File: src/rtl/serial_adder_pkg.sv
// Shared types and constants for the nibble-serial adder.
package serial_adder_pkg;

  typedef enum logic [1:0] {
    ST_IDLE = 2'b00,
    ST_ADD  = 2'b01,
    ST_DONE = 2'b10
  } state_t;

  localparam int NIBBLE_W = 4;

  // Counter width for n steps; never narrower than one bit.
  function automatic int clog2(input int n);
    int r;
    r = 0;
    for (int i = 0; i < 31; i++) begin
      if ((1 << i) < n) r = i + 1;
    end
    return (r < 1) ? 1 : r;
  endfunction

endpackage

File: src/rtl/nibble_add.sv
// Per-cycle arithmetic slice: 4-bit a + b + cin -> {cout, sum}.
module nibble_add
  import serial_adder_pkg::*;
(
  input  logic [NIBBLE_W-1:0] a,
  input  logic [NIBBLE_W-1:0] b,
  input  logic                cin,
  output logic [NIBBLE_W-1:0] sum,
  output logic                cout
);

  assign {cout, sum} = {1'b0, a} + {1'b0, b} + {{NIBBLE_W{1'b0}}, cin};

endmodule

File: src/rtl/serial_nibble_adder.sv
// Nibble-serial adder: W = 4*NIBBLES, LS nibble first, START/DONE handshake.
// Optional signed-overflow output enabled by SERIAL_ADDER_OVF_EN.
//
// state   | meaning
// IDLE    | waiting for START
// ADD     | one nibble summed per cycle
// DONE    | result valid for one cycle; START here restarts immediately
module serial_nibble_adder
  import serial_adder_pkg::*;
#(
  parameter int NIBBLES = 4
) (
  input  logic                  CLK,
  input  logic                  RST,
  input  logic                  START,
  input  logic [4*NIBBLES-1:0]  A,
  input  logic [4*NIBBLES-1:0]  B,
  output logic                  BUSY,
  output logic                  DONE,
  output logic [4*NIBBLES-1:0]  SUM,
  output logic                  CARRY_OUT
`ifdef SERIAL_ADDER_OVF_EN
  ,
  output logic                  OVF
`endif
);

  localparam int W  = NIBBLE_W * NIBBLES;
  localparam int CW = clog2(NIBBLES);
  localparam logic [CW-1:0] LAST = CW'(NIBBLES - 1);

  state_t              state, state_nx;
  logic                accept;
  logic [W-1:0]        a_sh, b_sh;
  logic [W-NIBBLE_W-1:0] res_sh;
  logic [W-1:0]        res_nx;
  logic                carry;
  logic [CW-1:0]       cnt;
  logic [NIBBLE_W-1:0] s;
  logic                c;
  logic                last;
`ifdef SERIAL_ADDER_OVF_EN
  logic                sign_a, sign_b;
`endif

  nibble_add u_nibble_add (
    .a    (a_sh[NIBBLE_W-1:0]),
    .b    (b_sh[NIBBLE_W-1:0]),
    .cin  (carry),
    .sum  (s),
    .cout (c)
  );

  // Newest nibble enters at the top so the LS nibble ends up at the bottom.
  assign res_nx = {s, res_sh};
  assign last   = (cnt == LAST);

  always_comb begin
    state_nx = state;
    accept   = 1'b0;
    case (state)
      ST_IDLE: begin
        if (START) begin
          accept   = 1'b1;
          state_nx = ST_ADD;
        end
      end
      ST_ADD: begin
        if (last) state_nx = ST_DONE;
      end
      ST_DONE: begin
        if (START) begin
          accept   = 1'b1;
          state_nx = ST_ADD;
        end else begin
          state_nx = ST_IDLE;
        end
      end
      default: state_nx = ST_IDLE;
    endcase
  end

  always_ff @(posedge CLK) begin
    if (RST) begin
      state     <= ST_IDLE;
      a_sh      <= '0;
      b_sh      <= '0;
      res_sh    <= '0;
      carry     <= 1'b0;
      cnt       <= '0;
      SUM       <= '0;
      CARRY_OUT <= 1'b0;
`ifdef SERIAL_ADDER_OVF_EN
      sign_a    <= 1'b0;
      sign_b    <= 1'b0;
      OVF       <= 1'b0;
`endif
    end else begin
      state <= state_nx;
      if (accept) begin
        a_sh  <= A;
        b_sh  <= B;
        carry <= 1'b0;
        cnt   <= '0;
`ifdef SERIAL_ADDER_OVF_EN
        sign_a <= A[W-1];
        sign_b <= B[W-1];
`endif
      end else if (state == ST_ADD) begin
        a_sh   <= a_sh >> NIBBLE_W;
        b_sh   <= b_sh >> NIBBLE_W;
        res_sh <= res_nx[W-1:NIBBLE_W];
        carry  <= c;
        cnt    <= cnt + CW'(1);
        if (last) begin
          SUM       <= res_nx;
          CARRY_OUT <= c;
`ifdef SERIAL_ADDER_OVF_EN
          OVF       <= (sign_a == sign_b) && (s[NIBBLE_W-1] != sign_a);
`endif
        end
      end
    end
  end

  assign BUSY = (state == ST_ADD);
  assign DONE = (state == ST_DONE);

endmodule

File: config.mk
export PLATFORM = asap7
export DESIGN_NAME = serial_nibble_adder
export DESIGN_NICKNAME = d
export VERILOG_FILES = /design/src/rtl/serial_adder_pkg.sv /design/src/rtl/nibble_add.sv /design/src/rtl/serial_nibble_adder.sv
export SDC_FILE = /design/constraint.sdc
export NUM_CORES = 1
export LEC_CHECK = 0
export BUFFER_PORTS_ARGS = -buffer_cell BUFx2_ASAP7_75t_R
export CAP_MARGIN = 10
export CORE_MARGIN = 2
export CORE_UTILIZATION = 25
export CORNER = TC
export DETAILED_ROUTE_END_ITERATION = 10
export PLACE_DENSITY = 0.5
export SETUP_SLACK_MARGIN = 20.0
export SLEW_MARGIN = 10
export SYNTH_ARGS = -nofsm -noshare
export SYNTH_HDL_FRONTEND = slang
export SYNTH_HIERARCHICAL = 1
export SYNTH_MINIMUM_KEEP_SIZE = 0
export SYNTH_SLANG_ARGS = --single-unit
File: constraint.sdc
# times in ps, capacitances in fF
create_clock -name CLK -period 438 [get_ports CLK]
set_input_delay 21.9 -clock CLK [delete_from_list [all_inputs] [get_ports CLK]]
set_output_delay 21.9 -clock CLK [all_outputs]
set_load 0.5 [all_outputs]
File: asap7_excerpts/config.mk
# Excerpt of asap7/config.mk
# The design's config.mk overrides what is set with ?=.
export DONT_USE_CELLS          = *x1p*_ASAP7* *xp*_ASAP7*
export DONT_USE_CELLS          += SDF* ICG*
export IO_PLACER_H             ?= M4
export IO_PLACER_V             ?= M5
export PLACE_DENSITY ?= 0.60
export MIN_ROUTING_LAYER       ?= M2
export MIN_CLK_ROUTING_LAYER   ?= M4
export MAX_ROUTING_LAYER       ?= M7
File: asap7_excerpts/tech.lef
# Excerpt of asap7/lef/asap7_tech_1x_201209.lef
LAYER M2
  TYPE ROUTING ;
  DIRECTION HORIZONTAL ;
  WIDTH 0.018 ;
  PITCH 0.045 0.036 ;
END M2
LAYER M3
  TYPE ROUTING ;
  DIRECTION VERTICAL ;
  PITCH 0.036 ;
  WIDTH 0.018 ;
END M3
LAYER M4
  TYPE ROUTING ;
  DIRECTION HORIZONTAL ;
  PITCH 0.048 ;
  WIDTH 0.024 ;
END M4
LAYER M5
  TYPE ROUTING ;
  DIRECTION VERTICAL ;
  PITCH 0.048 ;
  WIDTH 0.024 ;
END M5
LAYER M6
  TYPE ROUTING ;
  DIRECTION HORIZONTAL ;
  PITCH 0.064 ;
  WIDTH 0.032 ;
END M6
LAYER M7
  TYPE ROUTING ;
  DIRECTION VERTICAL ;
  PITCH 0.064 ;
  WIDTH 0.032 ;
  TYPE ROUTING ;
  DIRECTION VERTICAL ;
END M7
# Excerpt of asap7/lef/asap7sc7p5t_28_R_1x_220121a.lef
SITE asap7sc7p5t
  CLASS CORE ;
  SIZE 0.054 BY 0.270 ;
END asap7sc7p5t
File: asap7_excerpts/setRC.tcl
# Excerpt of asap7/setRC.tcl
# kohm/um and fF/um, for estimates until the routed wires are extracted.
set_layer_rc -layer M2 -resistance 4.62311E-02 -capacitance 1.84542E-01
set_layer_rc -layer M3 -resistance 3.63251E-02 -capacitance 1.53955E-01
set_layer_rc -layer M4 -resistance 2.03083E-02 -capacitance 1.89434E-01
set_layer_rc -layer M5 -resistance 1.93005E-02 -capacitance 1.71593E-01
set_layer_rc -layer M6 -resistance 1.18619E-02 -capacitance 1.76146E-01
set_layer_rc -layer M7 -resistance 1.25311E-02 -capacitance 1.47030E-01
set_wire_rc -signal -resistance 3.23151E-02 -capacitance 1.73323E-01
set_wire_rc -clock -resistance 5.13971E-02 -capacitance 1.44549E-01
File: asap7_excerpts/cells.lib
/* An excerpt, not the whole library; the values are those that the flow read. It holds, for a
   selection of cell families, the type with the most instances after synthesis of run 1. Some cells
   of the worst setup path after layout of run 1 are included. Delay tables are given for some arcs
   of that path. Further tables are examples, with their first few index points only. All files have
   the units and conditions of the first. Everything else is left out. */
/* asap7/lib/NLDM/asap7sc7p5t_INVBUF_RVT_TT_nldm_220122.lib.gz */
library (asap7sc7p5t_INVBUF_RVT_TT_nldm_211120) {
  delay_model : table_lookup;
  capacitive_load_unit (1,ff);
  leakage_power_unit : "1pW";
  time_unit : "1ps";
  voltage_unit : "1V";
  nom_temperature : 25;
  nom_voltage : 0.7;
  operating_conditions (PVT_0P7V_25C) {
    process : 1;
    temperature : 25;
    voltage : 0.7;
  }
  lu_table_template (delay_template_7x7_x1) {
    variable_1 : input_net_transition;
    variable_2 : total_output_net_capacitance;
  }
  cell (BUFx2_ASAP7_75t_R) {
    area : 0.0729;
    pin (Y) {
      direction : output;
      function : "A";
      max_capacitance : 92.16;
      timing () {
        related_pin : "A";
        timing_sense : positive_unate;
        timing_type : combinational;
        cell_fall (delay_template_7x7_x1) {
          index_1 ("5, 10, 20, 40, 80, 160, 320");
          index_2 ("1.44, 2.88, 5.76, 11.52, 23.04, 46.08, 92.16");
          values ( \
            "18.469, 21.5177, 26.7805, 36.4587, 55.2937, 92.8053, 167.651", \
            "20.1543, 23.2247, 28.4881, 38.1668, 57.0363, 94.5265, 169.396", \
            "23.8343, 26.8191, 32.0155, 41.7962, 60.6564, 98.2173, 173.081", \
            "30.2713, 33.4216, 38.7057, 48.4234, 67.1997, 104.667, 179.54", \
            "39.1506, 42.5447, 48.1008, 57.9234, 76.8625, 114.324, 189.127", \
            "51.4428, 55.2048, 61.1634, 71.2342, 90.1515, 127.804, 202.553", \
            "67.8243, 72.1925, 78.8022, 89.4095, 108.375, 145.638, 220.33" \
          );
        }
      }
    }
    pin (A) {
      direction : input;
      capacitance : 0.534279;
      rise_capacitance : 0.534279;
      fall_capacitance : 0.53423;
    }
  }
  cell (INVx1_ASAP7_75t_R) {
    area : 0.04374;
    leakage_power () {
      value : 51.1588;
    }
    pin (Y) {
      direction : output;
      function : "!A";
      max_capacitance : 46.08;
    }
    pin (A) {
      direction : input;
      capacitance : 0.619928;
      rise_capacitance : 0.619928;
      fall_capacitance : 0.619647;
    }
  }
  cell (INVx4_ASAP7_75t_R) {
    area : 0.08748;
    pin (Y) {
      direction : output;
      function : "!A";
      max_capacitance : 184.32;
      timing () {
        related_pin : "A";
        timing_sense : negative_unate;
        timing_type : combinational;
        cell_fall (delay_template_7x7_x1) {
          index_1 ("5, 10, 20, 40, 80, 160, 320");
          index_2 ("2.88, 5.76, 11.52, 23.04, 46.08, 92.16, 184.32");
          values ( \
            "5.77387, 8.1719, 12.8876, 22.3056, 41.0858, 78.6737, 153.832", \
            "7.3937, 9.92727, 14.6436, 24.0479, 42.7903, 80.4096, 155.504", \
            "9.68742, 13.0611, 18.2537, 27.7135, 46.4989, 84.037, 159.265", \
            "12.6876, 17.405, 24.3913, 34.9901, 53.5655, 91.2315, 166.59", \
            "16.5167, 23.0462, 32.7445, 46.9008, 68.0923, 105.41, 180.271", \
            "21.3209, 30.2569, 43.6063, 62.9161, 92.1205, 134.655, 209.699", \
            "26.8802, 39.1896, 57.7266, 84.6504, 124.323, 182.389, 268.219" \
          );
        }
      }
    }
    pin (A) {
      direction : input;
      capacitance : 2.33645;
      rise_capacitance : 2.3361;
      fall_capacitance : 2.33645;
    }
  }
}
/* asap7/lib/NLDM/asap7sc7p5t_OA_RVT_TT_nldm_211120.lib.gz */
library (asap7sc7p5t_OA_RVT_TT_nldm_211120) {
  cell (OA211x2_ASAP7_75t_R) {
    area : 0.11664;
    leakage_power () {
      value : 158.446;
    }
    pin (Y) {
      direction : output;
      function : "(A1 * B * C) + (A2 * B * C)";
      max_capacitance : 92.16;
    }
    pin (A1) {
      direction : input;
      capacitance : 0.488092;
      rise_capacitance : 0.483123;
      fall_capacitance : 0.488092;
    }
    pin (A2) {
      direction : input;
      capacitance : 0.516908;
      rise_capacitance : 0.516651;
      fall_capacitance : 0.516908;
    }
    pin (B) {
      direction : input;
      capacitance : 0.393812;
      rise_capacitance : 0.393812;
      fall_capacitance : 0.387549;
    }
    pin (C) {
      direction : input;
      capacitance : 0.404454;
      rise_capacitance : 0.404454;
      fall_capacitance : 0.395856;
    }
  }
}
/* asap7/lib/NLDM/asap7sc7p5t_SEQ_RVT_TT_nldm_220123.lib */
library (asap7sc7p5t_SEQ_RVT_TT_nldm_220123) {
  power_lut_template (passive_power_template_7x1) {
    variable_1 : input_transition_time;
  }
  cell (DFFHQNx1_ASAP7_75t_R) {
    area : 0.2916;
    leakage_power () {
      value : 229.737;
    }
    pin (QN) {
      direction : output;
      function : "IQN";
      max_capacitance : 46.08;
    }
    pin (CLK) {
      direction : input;
      capacitance : 0.474736;
      rise_capacitance : 0.474467;
      fall_capacitance : 0.474736;
      internal_power () {
        when : "(!D * !QN)";
        fall_power (passive_power_template_7x1) {
          index_1 ("5, 10");
          values ( \
            "0.573837, 0.570405" \
          );
        }
      }
    }
    pin (D) {
      direction : input;
      capacitance : 0.558822;
      rise_capacitance : 0.558822;
      fall_capacitance : 0.555706;
    }
    ff (IQN,IQNN) {
      clocked_on : "CLK";
      next_state : "!D";
    }
  }
}
/* asap7/lib/NLDM/asap7sc7p5t_SIMPLE_RVT_TT_nldm_211120.lib.gz */
library (asap7sc7p5t_SIMPLE_RVT_TT_nldm_211120) {
  lu_table_template (delay_template_7x7_x1) {
    variable_1 : input_net_transition;
    variable_2 : total_output_net_capacitance;
  }
  cell (AND2x2_ASAP7_75t_R) {
    area : 0.08748;
    pin (Y) {
      direction : output;
      function : "(A * B)";
      max_capacitance : 92.16;
      timing () {
        related_pin : "A";
        timing_sense : positive_unate;
        timing_type : combinational;
        cell_fall (delay_template_7x7_x1) {
          index_1 ("5, 10, 20, 40, 80, 160, 320");
          index_2 ("1.44, 2.88, 5.76, 11.52, 23.04, 46.08, 92.16");
          values ( \
            "19.9919, 23.1239, 28.4419, 38.1415, 57.0317, 94.551, 169.473", \
            "21.725, 24.9537, 30.1952, 40.002, 58.8645, 96.4032, 171.287", \
            "25.4196, 28.5315, 33.8085, 43.554, 62.4467, 99.9708, 174.893", \
            "32.0602, 35.2617, 40.5906, 50.3558, 69.2527, 106.786, 181.715", \
            "42.0096, 45.4473, 51.0381, 60.9304, 79.8153, 117.313, 192.227", \
            "56.0245, 59.8294, 65.762, 75.786, 94.7709, 132.358, 207.182", \
            "75.3548, 79.7091, 86.2756, 96.7841, 115.751, 153.2, 228.1" \
          );
        }
      }
    }
    pin (A) {
      direction : input;
      capacitance : 0.483326;
      rise_capacitance : 0.483326;
      fall_capacitance : 0.470103;
    }
    pin (B) {
      direction : input;
      capacitance : 0.526322;
      rise_capacitance : 0.526025;
      fall_capacitance : 0.526322;
    }
  }
}
# Use of the excerpt's cells after synthesis of run 1

Instances and area:

| library cell     | count | total area (µm²) |
|---|---|---|
| INVx1            | 70    | 3.062 |
| DFFHQNx1         | 66    | 19.246 |
| OA211x2          | 51    | 5.949 |
| BUFx2            | 21    | 1.531 |
| AND2x2           | 13    | 1.137 |
| INVx4            | 1     | 0.087 |
| other types (24) | 144   | 15.469 |
| all cells        | 366   | 46.481 |

# Slew, load and delay along the final worst setup path of run 1

Loads are pin plus wire capacitance. Wire resistance can move a delay away from a plain table lookup.

Path kind: register to output
Clock arrival at the launching flip-flop: 60.9 ps

Arc by arc:

| library cell | pins    | edge in and out | wire delay to the input (ps) | slew at the input (ps) | fanout | load capacitance (fF) | cell delay (ps) | output arrival (ps) |
|---|---|---|---|---|---|---|---|---|
| DFFHQNx1     | CLK->QN | rise->rise      | 0.0                          | 19.5                   | 14     | 12.28                 | 104.0           | 164.9 |
| INVx4        | A->Y    | rise->fall      | 0.3                          | 120.1                  | 56     | 40.75                 | 57.8            | 223.0 |
| AND2x2       | A->Y    | fall->fall      | 28.0                         | 144.2                  | 1      | 0.57                  | 51.0            | 302.0 |
| BUFx2        | A->Y    | fall->fall      | 0.0                          | 12.1                   | 1      | 0.93                  | 19.8            | 321.9 |

Arrival: 322.0 ps
Data required time: 416.1 ps
Path slack: 94.1 ps

==> results of run 1 <==
## sequential cells by signal, indices dropped and copies added, names as in the netlist
register   flops
carry          1
CARRY_OUT      1
res_sh        12
state          2
a_sh          16
cnt            2
SUM           16
b_sh          16
## routing by layer
layer / GRT usage (%) / vias to the layer above
M7: 0 / -
M6: 0 / 0
M5: 0.880 / 0
M4: 2.39 / 19
M3: 7.82 / 183
M2: 9.41 / 1907
M1: - / 1410
## area by class of cell
cell class / instances / area (um2) / area share, %
inverter: 74 / 3.35 / 6.13
tap: 98 / 2.86 / 5.23
multi-input combinational: 191 / 20.7 / 37.9
clock inverter: 1 / 0.0729 / 0.133
clock buffer: 14 / 1.55 / 2.83
timing repair buffer: 93 / 6.87 / 12.6
sequential: 66 / 19.3 / 35.2
## kinds of logic (layout without fill, tap and decap cells)
group	count (synthesis)	count (layout)	synth area share [%]
AO/OA/AOI/OAI	117	117	28.3
adder cells (fa/ha/maj)	6	6	2.01
buffers and inverters	109	182	14.0
XOR/XNOR	4	4	1.41
AND/OR/NAND/NOR	64	64	12.9
flip-flops	66	66	41.4
## placed cells by master (no fill, tap or decap)
master / n
BUFx2: 88
INVx1: 70
DFFHQNx1: 65
OA211x2: 51
AO32x1: 24
OA21x2: 21
OR3x1: 17
AO21x1: 16
AND2x2: 13
AND3x1: 9
BUFx4: 9
OR4x1: 8
OR4x2: 8
BUFx3: 6
NAND2x1: 5
MAJx2: 4
INVx3: 3
AOI211x1: 3
BUFx4f: 3
AND4x1: 2
XNOR2x2: 2
FAx1: 2
INVx2: 1
INVx4: 1
OAI21x1: 1
NOR2x1: 1
OR2x2: 1
OA31x2: 1
BUFx10: 1
DFFHQNx2: 1
XNOR2x1: 1
XOR2x2: 1
## power by group
part	internal [mW]	switching, mW	total, mW
Clock	0.0619	0.0627	0.125
Sequential	0.192	0.00502	0.197
Combinational	0.0365	0.0326	0.0691
## through the flow
stage          instances  setup WS (ps)  total power, mW
3_5_place_dp         488            134            0.269
6_report             537           94.1            0.391
4_1_cts              528            108            0.392
5_1_grt              537           77.9            0.403
3_3_place_gp         488            137            0.269
2_1_floorplan        366            143            0.259
## worst min-delay path, delay by kind of cell
family / cells / cell delay (ps)
buffers and inverters: 2 / 32
AO/OA/AOI/OAI: 1 / 30
## final timing paths
check                                  to
worst min-delay path             a_sh[13]
worst min register to register    b_sh[2]
worst max-delay path                 DONE
worst max register to register  CARRY_OUT
## timing repair
action	CTS	global route
endpoints found under the hold margin	25	9
hold buffers	25	9
gates resized for setup	0	0
setup endpoints to repair	0	0
==> impl_metrics.toml, run 1 <==
[yosys]
synth-main-ff-cell = "DFFHQNx1"
synth-seq-area-share_pct = 41.4
synth_commonest_cells = "70 x INVx1, 66 x DFFHQNx1, 51 x OA211x2"
synth.top_cell.area_share_pct = 41.4
netlist_top_cells_area = "DFFHQNx1 41%, OA211x2 13%, INVx1 6.6%"
async_flop_share_pct = 0
yosys_register_bits = 66
synth_nets = 403
syn_inst = 366
syn_avg_cell_area_um2 = 0.127
ys.warnings.count = 33
synth_cell_type_count = 30
yosysMostFrequentCell = "INVx1"
synth_area_um2 = 46.5
synth_area_leader_cell = "DFFHQNx1"

[cts]
cts_htree_levels = 3
post-cts-setup-buffers = 0
clk_latency_ps = 63
cts_made_buffers = 9
cts_tree = "done"
cts_sinks = 66
clk_pin_slew_worst_paths_ps = 22
cts-root-buf = "BUFx4"
cts_buffer_depth = 2

[cells_and_area]
fin_util_pct = 30.5
fin_nets = 472
syn2layout_area_growth_pct = 17.6
diodes = 0
final_area_um2 = 54.7
final_layout_size_suffix_gt1_share_pct = 49.0
nFillCells = 819

[critical_path]
crit_slowest_cell = "DFFHQNx1"
critical_path.cell_chain = "INVx4 -> AND2x2 -> BUFx2"
cp.arrival_ps = 322
r2r_slack_ps = 130
rr_worst_depth = 9
r2r_start = "b_sh[0]"
worst-setup-path-type = "reg -> out"
cp.depth = 3
critPathTopFamily = "flip-flops"
endpoint_kind = "output port"
path_max_fanout = 56
critPathBufInv = 2
cp_data_required_time_ps = 416
start_kind = "register"
startpoint = "state[1]"
critical-path-max-stage-delay_ps = 104

[drt]
drc = 0
routed_wl_um = 1070
wl_m4_um = 100
firstDrtPassIters = 3
viasPerCell = 6.55
drt-initial-drc-count = 94
m2_length_um = 454
vias = 3519
routedWlPerCell_um = 2.00
postRouteAntennaNets = 0
top_layer = "M5"
wl_m3_um = 499

[run]
maxCapViolations = 0

[floorplan]
dieArea_um2 = 311
io-pin-count = 54
rows = 49
initial_core_util_pct = 25.9
core_um2 = 179
die_h_um = 17.6
die_width_um = 17.6

[sta]
fin_worst_skew_ps = 3.91
setup_tns_ps = 0
tightest_slew_ps = 159
drv_slew = 0
rsz0062_at_grt = "no"
setup_violations = 0
slew-limit-headroom_pct = 50.2
period_minus_slack_ps = 344
post-route-period-util_pct = 78.5
fmaxAchievable_ghz = 2.91
finalHoldViolations = 0
whs_ps = 5.64

[power_and_ir_drop]
p_per_area_nw_per_um2 = 7150
peakVddDrop_v = 0.00190
p_leak_nw = 48.5

[global_route]
grt_pass1_vias = 3106
grt_first_pass_wirelength_um = 1650
grt.overflow.total = 0
grt_start_max_net_pins = 57
gr-usage-all-layers_pct = 4.19

[hold_path]
hp-class = "in -> reg"
min_delay_path_depth = 3
min-delay-start = "A[13]"

[status]
status = "completed"

[place]
dp_hpwl_um = 718
post_dp_cell_area_um2 = 50.6
gp_congestion = 0.522
numPortBuffers = 53
No activity file was read; power rests on OpenSTA's default activity.
==> run 2: changes to the inputs <==
==> constraint.sdc (replaced) <==
# times in ps, capacitances in fF
create_clock -name CLK -period 320 [get_ports CLK]
set_input_delay 16 -clock CLK [delete_from_list [all_inputs] [get_ports CLK]]
set_output_delay 16 -clock CLK [all_outputs]
set_load 0.5 [all_outputs]
==> run 2 against run 1 <==
  * Wire length grew 2.0%
  * Clock skew is 0.29 ps higher
  * Sequential share of layout area shrank 0.40 points
  * Via count up 2.7%
  * Critical endpoint is now CARRY_OUT
  * Largest cell class unchanged
  * Largest power group unchanged
==> impl_metrics.toml, run 2 (synthesized netlist as in run 1, its figures left out) <==
[status]
status = "completed"

[hold_path]
hp-class = "in -> reg"
min_delay_path_depth = 3
min-delay-start = "START"

[power_and_ir_drop]
seqPwrFrac_pct = 50.8
p_comb_share_pct = 18.3
swShare_pct = 25.4
p_per_area_nw_per_um2 = 9610
peakVddDrop_v = 0.00221
p_sw_uw = 135
power.internal_uw = 396
p_leak_nw = 49.4
clkPwrFrac_pct = 30.9

[sta]
drv_slew = 0
finalHoldViolations = 0
fin_worst_skew_ps = 4.19
period_minus_slack_ps = 304
post-route-period-util_pct = 95.1
tightest_slew_ps = 114
setup_violations = 0
slew-limit-headroom_pct = 64.4
setup_tns_ps = 0
setup_ws_ps = 15.7
fmaxAchievable_ghz = 3.29
rsz0062_at_grt = "yes"

[cells_and_area]
biggestRegsByFlops = "SUM x16, a_sh x16, b_sh x16"
diodes = 0
mostFrequentLayoutCell = "BUFx2"
nFillCells = 861
final_cell_mix = "96 x BUFx2, 67 x INVx1, 65 x DFFHQNx1"
final_area_um2 = 55.3
fin_nets = 479
final_layout_size_suffix_gt1_share_pct = 50.8
syn2layout_area_growth_pct = 19.0

[drt]
vias = 3615
postRouteAntennaNets = 0
m2_length_um = 449
drt-initial-drc-count = 97
drc = 0
viasPerCell = 6.63
routed_wl_um = 1090
firstDrtPassIters = 4
routedWlPerCell_um = 2.01
wl_m3_um = 494
wl_m4_um = 123

[floorplan]
core_um2 = 179
rows = 49
dieArea_um2 = 311
io-pin-count = 54
die_h_um = 17.6
initial_core_util_pct = 25.9
die_width_um = 17.6

[place]
dp_hpwl_um = 754
numPortBuffers = 53
place_ws_ps = 17.0
post_dp_cell_area_um2 = 50.8
gp_congestion = 0.529

[critical_path]
startpoint = "a_sh[0]"
cp.arrival_ps = 360
path_max_fanout = 2
start_kind = "register"
worst-setup-path-type = "reg -> reg"
r2r_start = "a_sh[0]"
cp_data_required_time_ps = 375
rr_worst_depth = 9
endpoint_kind = "register"

[cts]
clk_pin_slew_worst_paths_ps = 22
cts_sinks = 66
cts_tree = "done"
cts_htree_levels = 3
cts_buffer_depth = 2
cts_made_buffers = 9
clk_latency_ps = 62
cts-root-buf = "BUFx4"

[global_route]
grt.overflow.total = 0
grt_first_pass_wirelength_um = 1700
grt_pass1_vias = 3287
gr-usage-all-layers_pct = 4.31
grt_start_max_net_pins = 57

[run]
maxCapViolations = 0
[run 2: changes by cell type in the layout (fill, tap and decap cells not counted), sizes merged]
cell,delta
BUF,+9
INV,-1
[run 2: power by group through the flow]
stage               Sequential (mW)  Combinational [mW]  Clock (mW)
finish                        0.270              0.0971       0.164
global route                  0.271               0.103       0.174
CTS                           0.270              0.0975       0.167
detailed placement            0.280              0.0886           0
global placement              0.280              0.0886           0
floorplan                     0.277              0.0773           0
[run 2: through the flow]
step	utilization (%)	power (mW)	cells	hold slack [ps]
after floorplan	-	0.355	366	11.7
after global placement	28.4	0.368	491	38.1
after detailed placement	28.4	0.368	491	37.7
after CTS	30.8	0.534	545	2.96
after global routing	30.8	0.547	545	2.99
final	30.8	0.531	545	5.15
[run 2: repair_timing]
| item | in CTS | in global routing |
|---|---|---|
| resized for setup | 3 | 2 |
| setup endpoints to repair | 3 | 8 |
| gates cloned | 0 | 0 |
| pin swaps | 2 | 4 |
| setup buffers | 1 | 0 |
| hold buffers | 37 | 0 |
| hold endpoints to repair | 33 | 0 |
[run 2: worst max-delay path: stages (launching register included)]
cell and delay [ps]:
DFFHQNx1 56, INVx2 13, FAx1 32, INVx3 14
FAx1 29, INVx1 16, MAJx2 30, MAJx2 29
OR4x2 42, OA211x2 36
[run 2: layout make-up]
class / instances / area (um2) / area share, %
tap: 98 / 2.86 / 5.17
sequential: 66 / 19.3 / 34.8
clock buffer: 16 / 1.56 / 2.82
inverter: 74 / 3.41 / 6.17
multi-input combinational: 191 / 20.8 / 37.6
timing repair buffer: 100 / 7.44 / 13.4
[run 2: path summary, 6_finish.rpt]
check	endpoint	slack, ps
worst max-delay path	CARRY_OUT	16
worst min-delay path	b_sh[12]	5
worst max register to register	CARRY_OUT	16
worst min register to register	b_sh[5]	58
[run 2: metal layers]
metal / track usage (%) / share of wire [%] / vias to the layer above
M7: 0 / 0 / -
M6: 0 / 0 / 0
M5: 1.09 / 2.5 / 0
M4: 2.44 / 11 / 35
M3: 8.14 / 45 / 201
M2: 9.40 / 41 / 1954
M1: - / - / 1425
==> run 3: changes to the inputs <==
--- a/config.mk
+++ b/config.mk
@@ -5,17 +5,17 @@
 export SDC_FILE = /design/constraint.sdc
 export NUM_CORES = 1
 export LEC_CHECK = 0
+export ABC_AREA = 1
 export BUFFER_PORTS_ARGS = -buffer_cell BUFx2_ASAP7_75t_R
 export CAP_MARGIN = 10
 export CORE_MARGIN = 2
 export CORE_UTILIZATION = 25
 export CORNER = TC
 export DETAILED_ROUTE_END_ITERATION = 10
-export PLACE_DENSITY = 0.5
+export PLACE_DENSITY = 0.51
+export RECOVER_POWER = 50
 export SETUP_SLACK_MARGIN = 20.0
 export SLEW_MARGIN = 10
 export SYNTH_ARGS = -nofsm -noshare
 export SYNTH_HDL_FRONTEND = slang
-export SYNTH_HIERARCHICAL = 1
-export SYNTH_MINIMUM_KEEP_SIZE = 0
 export SYNTH_SLANG_ARGS = --single-unit
==> run 3 against run 2 <==
  * Die area down 3.2%
  * Fmax up 3.0%
  * Highest routed layer unchanged
  * Setup slack improved by 8.8 ps
  * Area after synthesis shrank 4.1%
  * Cell area fell by 0.63%
  * Synthesized cell count decreased by 12%
==> impl_metrics.toml, run 3 <==
[status]
status = "completed"

[power_and_ir_drop]
peakVddDrop_v = 0.00273
p_leak_nw = 45.4
p_per_area_nw_per_um2 = 10200
power_uw = 560

[drt]
drt-initial-drc-count = 56
firstDrtPassIters = 2
postRouteAntennaNets = 0
routedWlPerCell_um = 1.72
viasPerCell = 5.77
vias = 3037
drc = 0
routed_wl_um = 906

[yosys]
yosys_register_bits = 66
synth_area_um2 = 44.6
yosysMostFrequentCell = "DFFHQNx1"
synth-main-ff-cell = "DFFHQNx1"
syn_avg_cell_area_um2 = 0.138
synth_area_leader_cell = "DFFHQNx1"
netlist_top_cells_area = "DFFHQNx1 43%, AOI21x1 9.2%, NAND2x1 5.5%"
synth_commonest_cells = "66 x DFFHQNx1, 42 x INVx1, 35 x AOI21x1"
syn_inst = 322
synth-seq-area-share_pct = 43.2
synth_nets = 359
async_flop_share_pct = 0
ys.warnings.count = 1
synth_cell_type_count = 28
synth.top_cell.area_share_pct = 43.2

[critical_path]
r2r-end = "b_sh[6]"
cp_data_required_time_ps = 304
cp.arrival_ps = 279
worst-setup-path-type = "reg -> out"
startpoint = "state[0]"
start_kind = "register"
endpoint_kind = "output port"
r2r_start = "state[0]"
rr_worst_depth = 7
r2r_slack_ps = 32
path_max_fanout = 38

[sta]
setup_violations = 0
fmaxAchievable_ghz = 3.38
fin_worst_skew_ps = 3.49
finalHoldViolations = 0
period_minus_slack_ps = 295
post-route-period-util_pct = 92.3
slew-limit-headroom_pct = 44.7
setup_tns_ps = 0
drv_slew = 0
tightest_slew_ps = 177
rsz0062_at_grt = "no"

[hold_path]
hp-class = "in -> reg"
min_delay_worst_endpoint = "b_sh[10]"
min-delay-start = "B[10]"
min_delay_path_depth = 5

[floorplan]
die_width_um = 17.4
core_um2 = 172
dieArea_um2 = 301
die_h_um = 17.4
io-pin-count = 54
initial_core_util_pct = 25.9
rows = 48

[cells_and_area]
diodes = 0
final_layout_size_suffix_gt1_share_pct = 37.9
final_cell_mix = "113 x BUFx2, 65 x DFFHQNx1, 43 x INVx1"
final_cells = 526
fin_nets = 463
syn2layout_area_growth_pct = 23.2
mostFrequentLayoutCell = "BUFx2"
biggestRegsByFlops = "SUM x16, a_sh x16, b_sh x16"

[cts]
cts_tree = "done"
cts_sinks = 66
clk_latency_ps = 61
cts-root-buf = "BUFx4"
cts_htree_levels = 3
clk_pin_slew_worst_paths_ps = 21
cts_buffer_depth = 2
cts_made_buffers = 9

[place]
place_inst = 455
numPortBuffers = 53
dp_hpwl_um = 661
gp_congestion = 0.532

[global_route]
grt_start_max_net_pins = 50
grt_pass1_vias = 2966
gr-usage-all-layers_pct = 3.80
grt.overflow.total = 0
grt_first_pass_wirelength_um = 1470

[run]
maxCapViolations = 0
[run 3: cell count changes in the layout (fill, tap and decap cells not counted), sizes merged, moves of 15 or more]
cell,change
INV,-28
AOI21,+35
OAI21,+15
AO32,-24
OA211,-42
NAND2,+26
OR4,-16
[run 3: routing by layer]
metal / routed length (um) / global-route usage (%) / vias to the layer above
M2: 382 / 8.23 / 1615
M7: 0 / 0 / -
M5: 32 / 1.20 / 0
M1: - / - / 1275
M3: 417 / 7.11 / 120
M4: 73 / 2.04 / 27
M6: 0 / 0 / 0
[run 3: area by class of cell]
type / instances / area [um2]
fillers: 831 / 117
multi-input cells: 188 / 20.4
flip-flops and latches: 66 / 19.3
repair buffers: 115 / 8.51
well taps: 96 / 2.80
inverters: 46 / 2.17
clock buffers: 15 / 1.84
[run 3: worst max-delay path by stage]
stage               endpoint  depth (start not counted)  slack [ps]
detailed placement    cnt[0]                          6          33
CTS                     BUSY                          5          20
global placement      cnt[0]                          6          42
global route        b_sh[15]                          7          18
finish                  BUSY                          5          25
floorplan            SUM[13]                          5          82
[run 3: kinds of logic (layout without fill, tap and decap cells)]
| kind of cell | Yosys count | in the layout | share of synthesized area, % |
|---|---|---|---|
| AOI/OAI and AO/OA | 114 | 114 | 29.9 |
| and+or+nand+nor | 69 | 69 | 14.1 |
| buffers and inverters | 68 | 176 | 10.9 |
| DFF | 66 | 66 | 43.2 |
| xor gates and xnor gates | 3 | 3 | 1.08 |
| adders and majority gates | 2 | 2 | 0.916 |
[run 3: where the power goes]
part           switching [mW]  leakage [nW]  internal (mW)  total, mW
logic                  0.0535          28.3         0.0448     0.0983
clock network          0.0840          2.34          0.104      0.188
registers              0.0107          14.8          0.263      0.274
[run 3: critical path, stage by stage (launching register included)]
cell      delay [ps]
DFFHQNx2          61
INVx1             24
NAND2x2           16
BUFx4f            36
INVx8             27
BUFx2             34
[run 3: per-stage QoR]
stage                     util [%]  cell area, um2  worst slack (ps)  hold slack, ps
after global placement        28.5            49.1              42.3            41.7
after floorplan                  -            44.6              81.8            22.7
final                         31.9            55.0              24.5            7.40
after CTS                     32.0            55.0              20.2          0.0173
after detailed placement      28.5            49.1              33.3            42.2
after global routing          31.9            55.0              17.8            4.26
[run 3: timing repair]
action                     in CTS  in global routing
gates resized for setup         4                  1
setup buffers                   0                  1
hold endpoints to repair       31                  3
setup endpoints to repair       1                  1
hold buffers                   52                  3
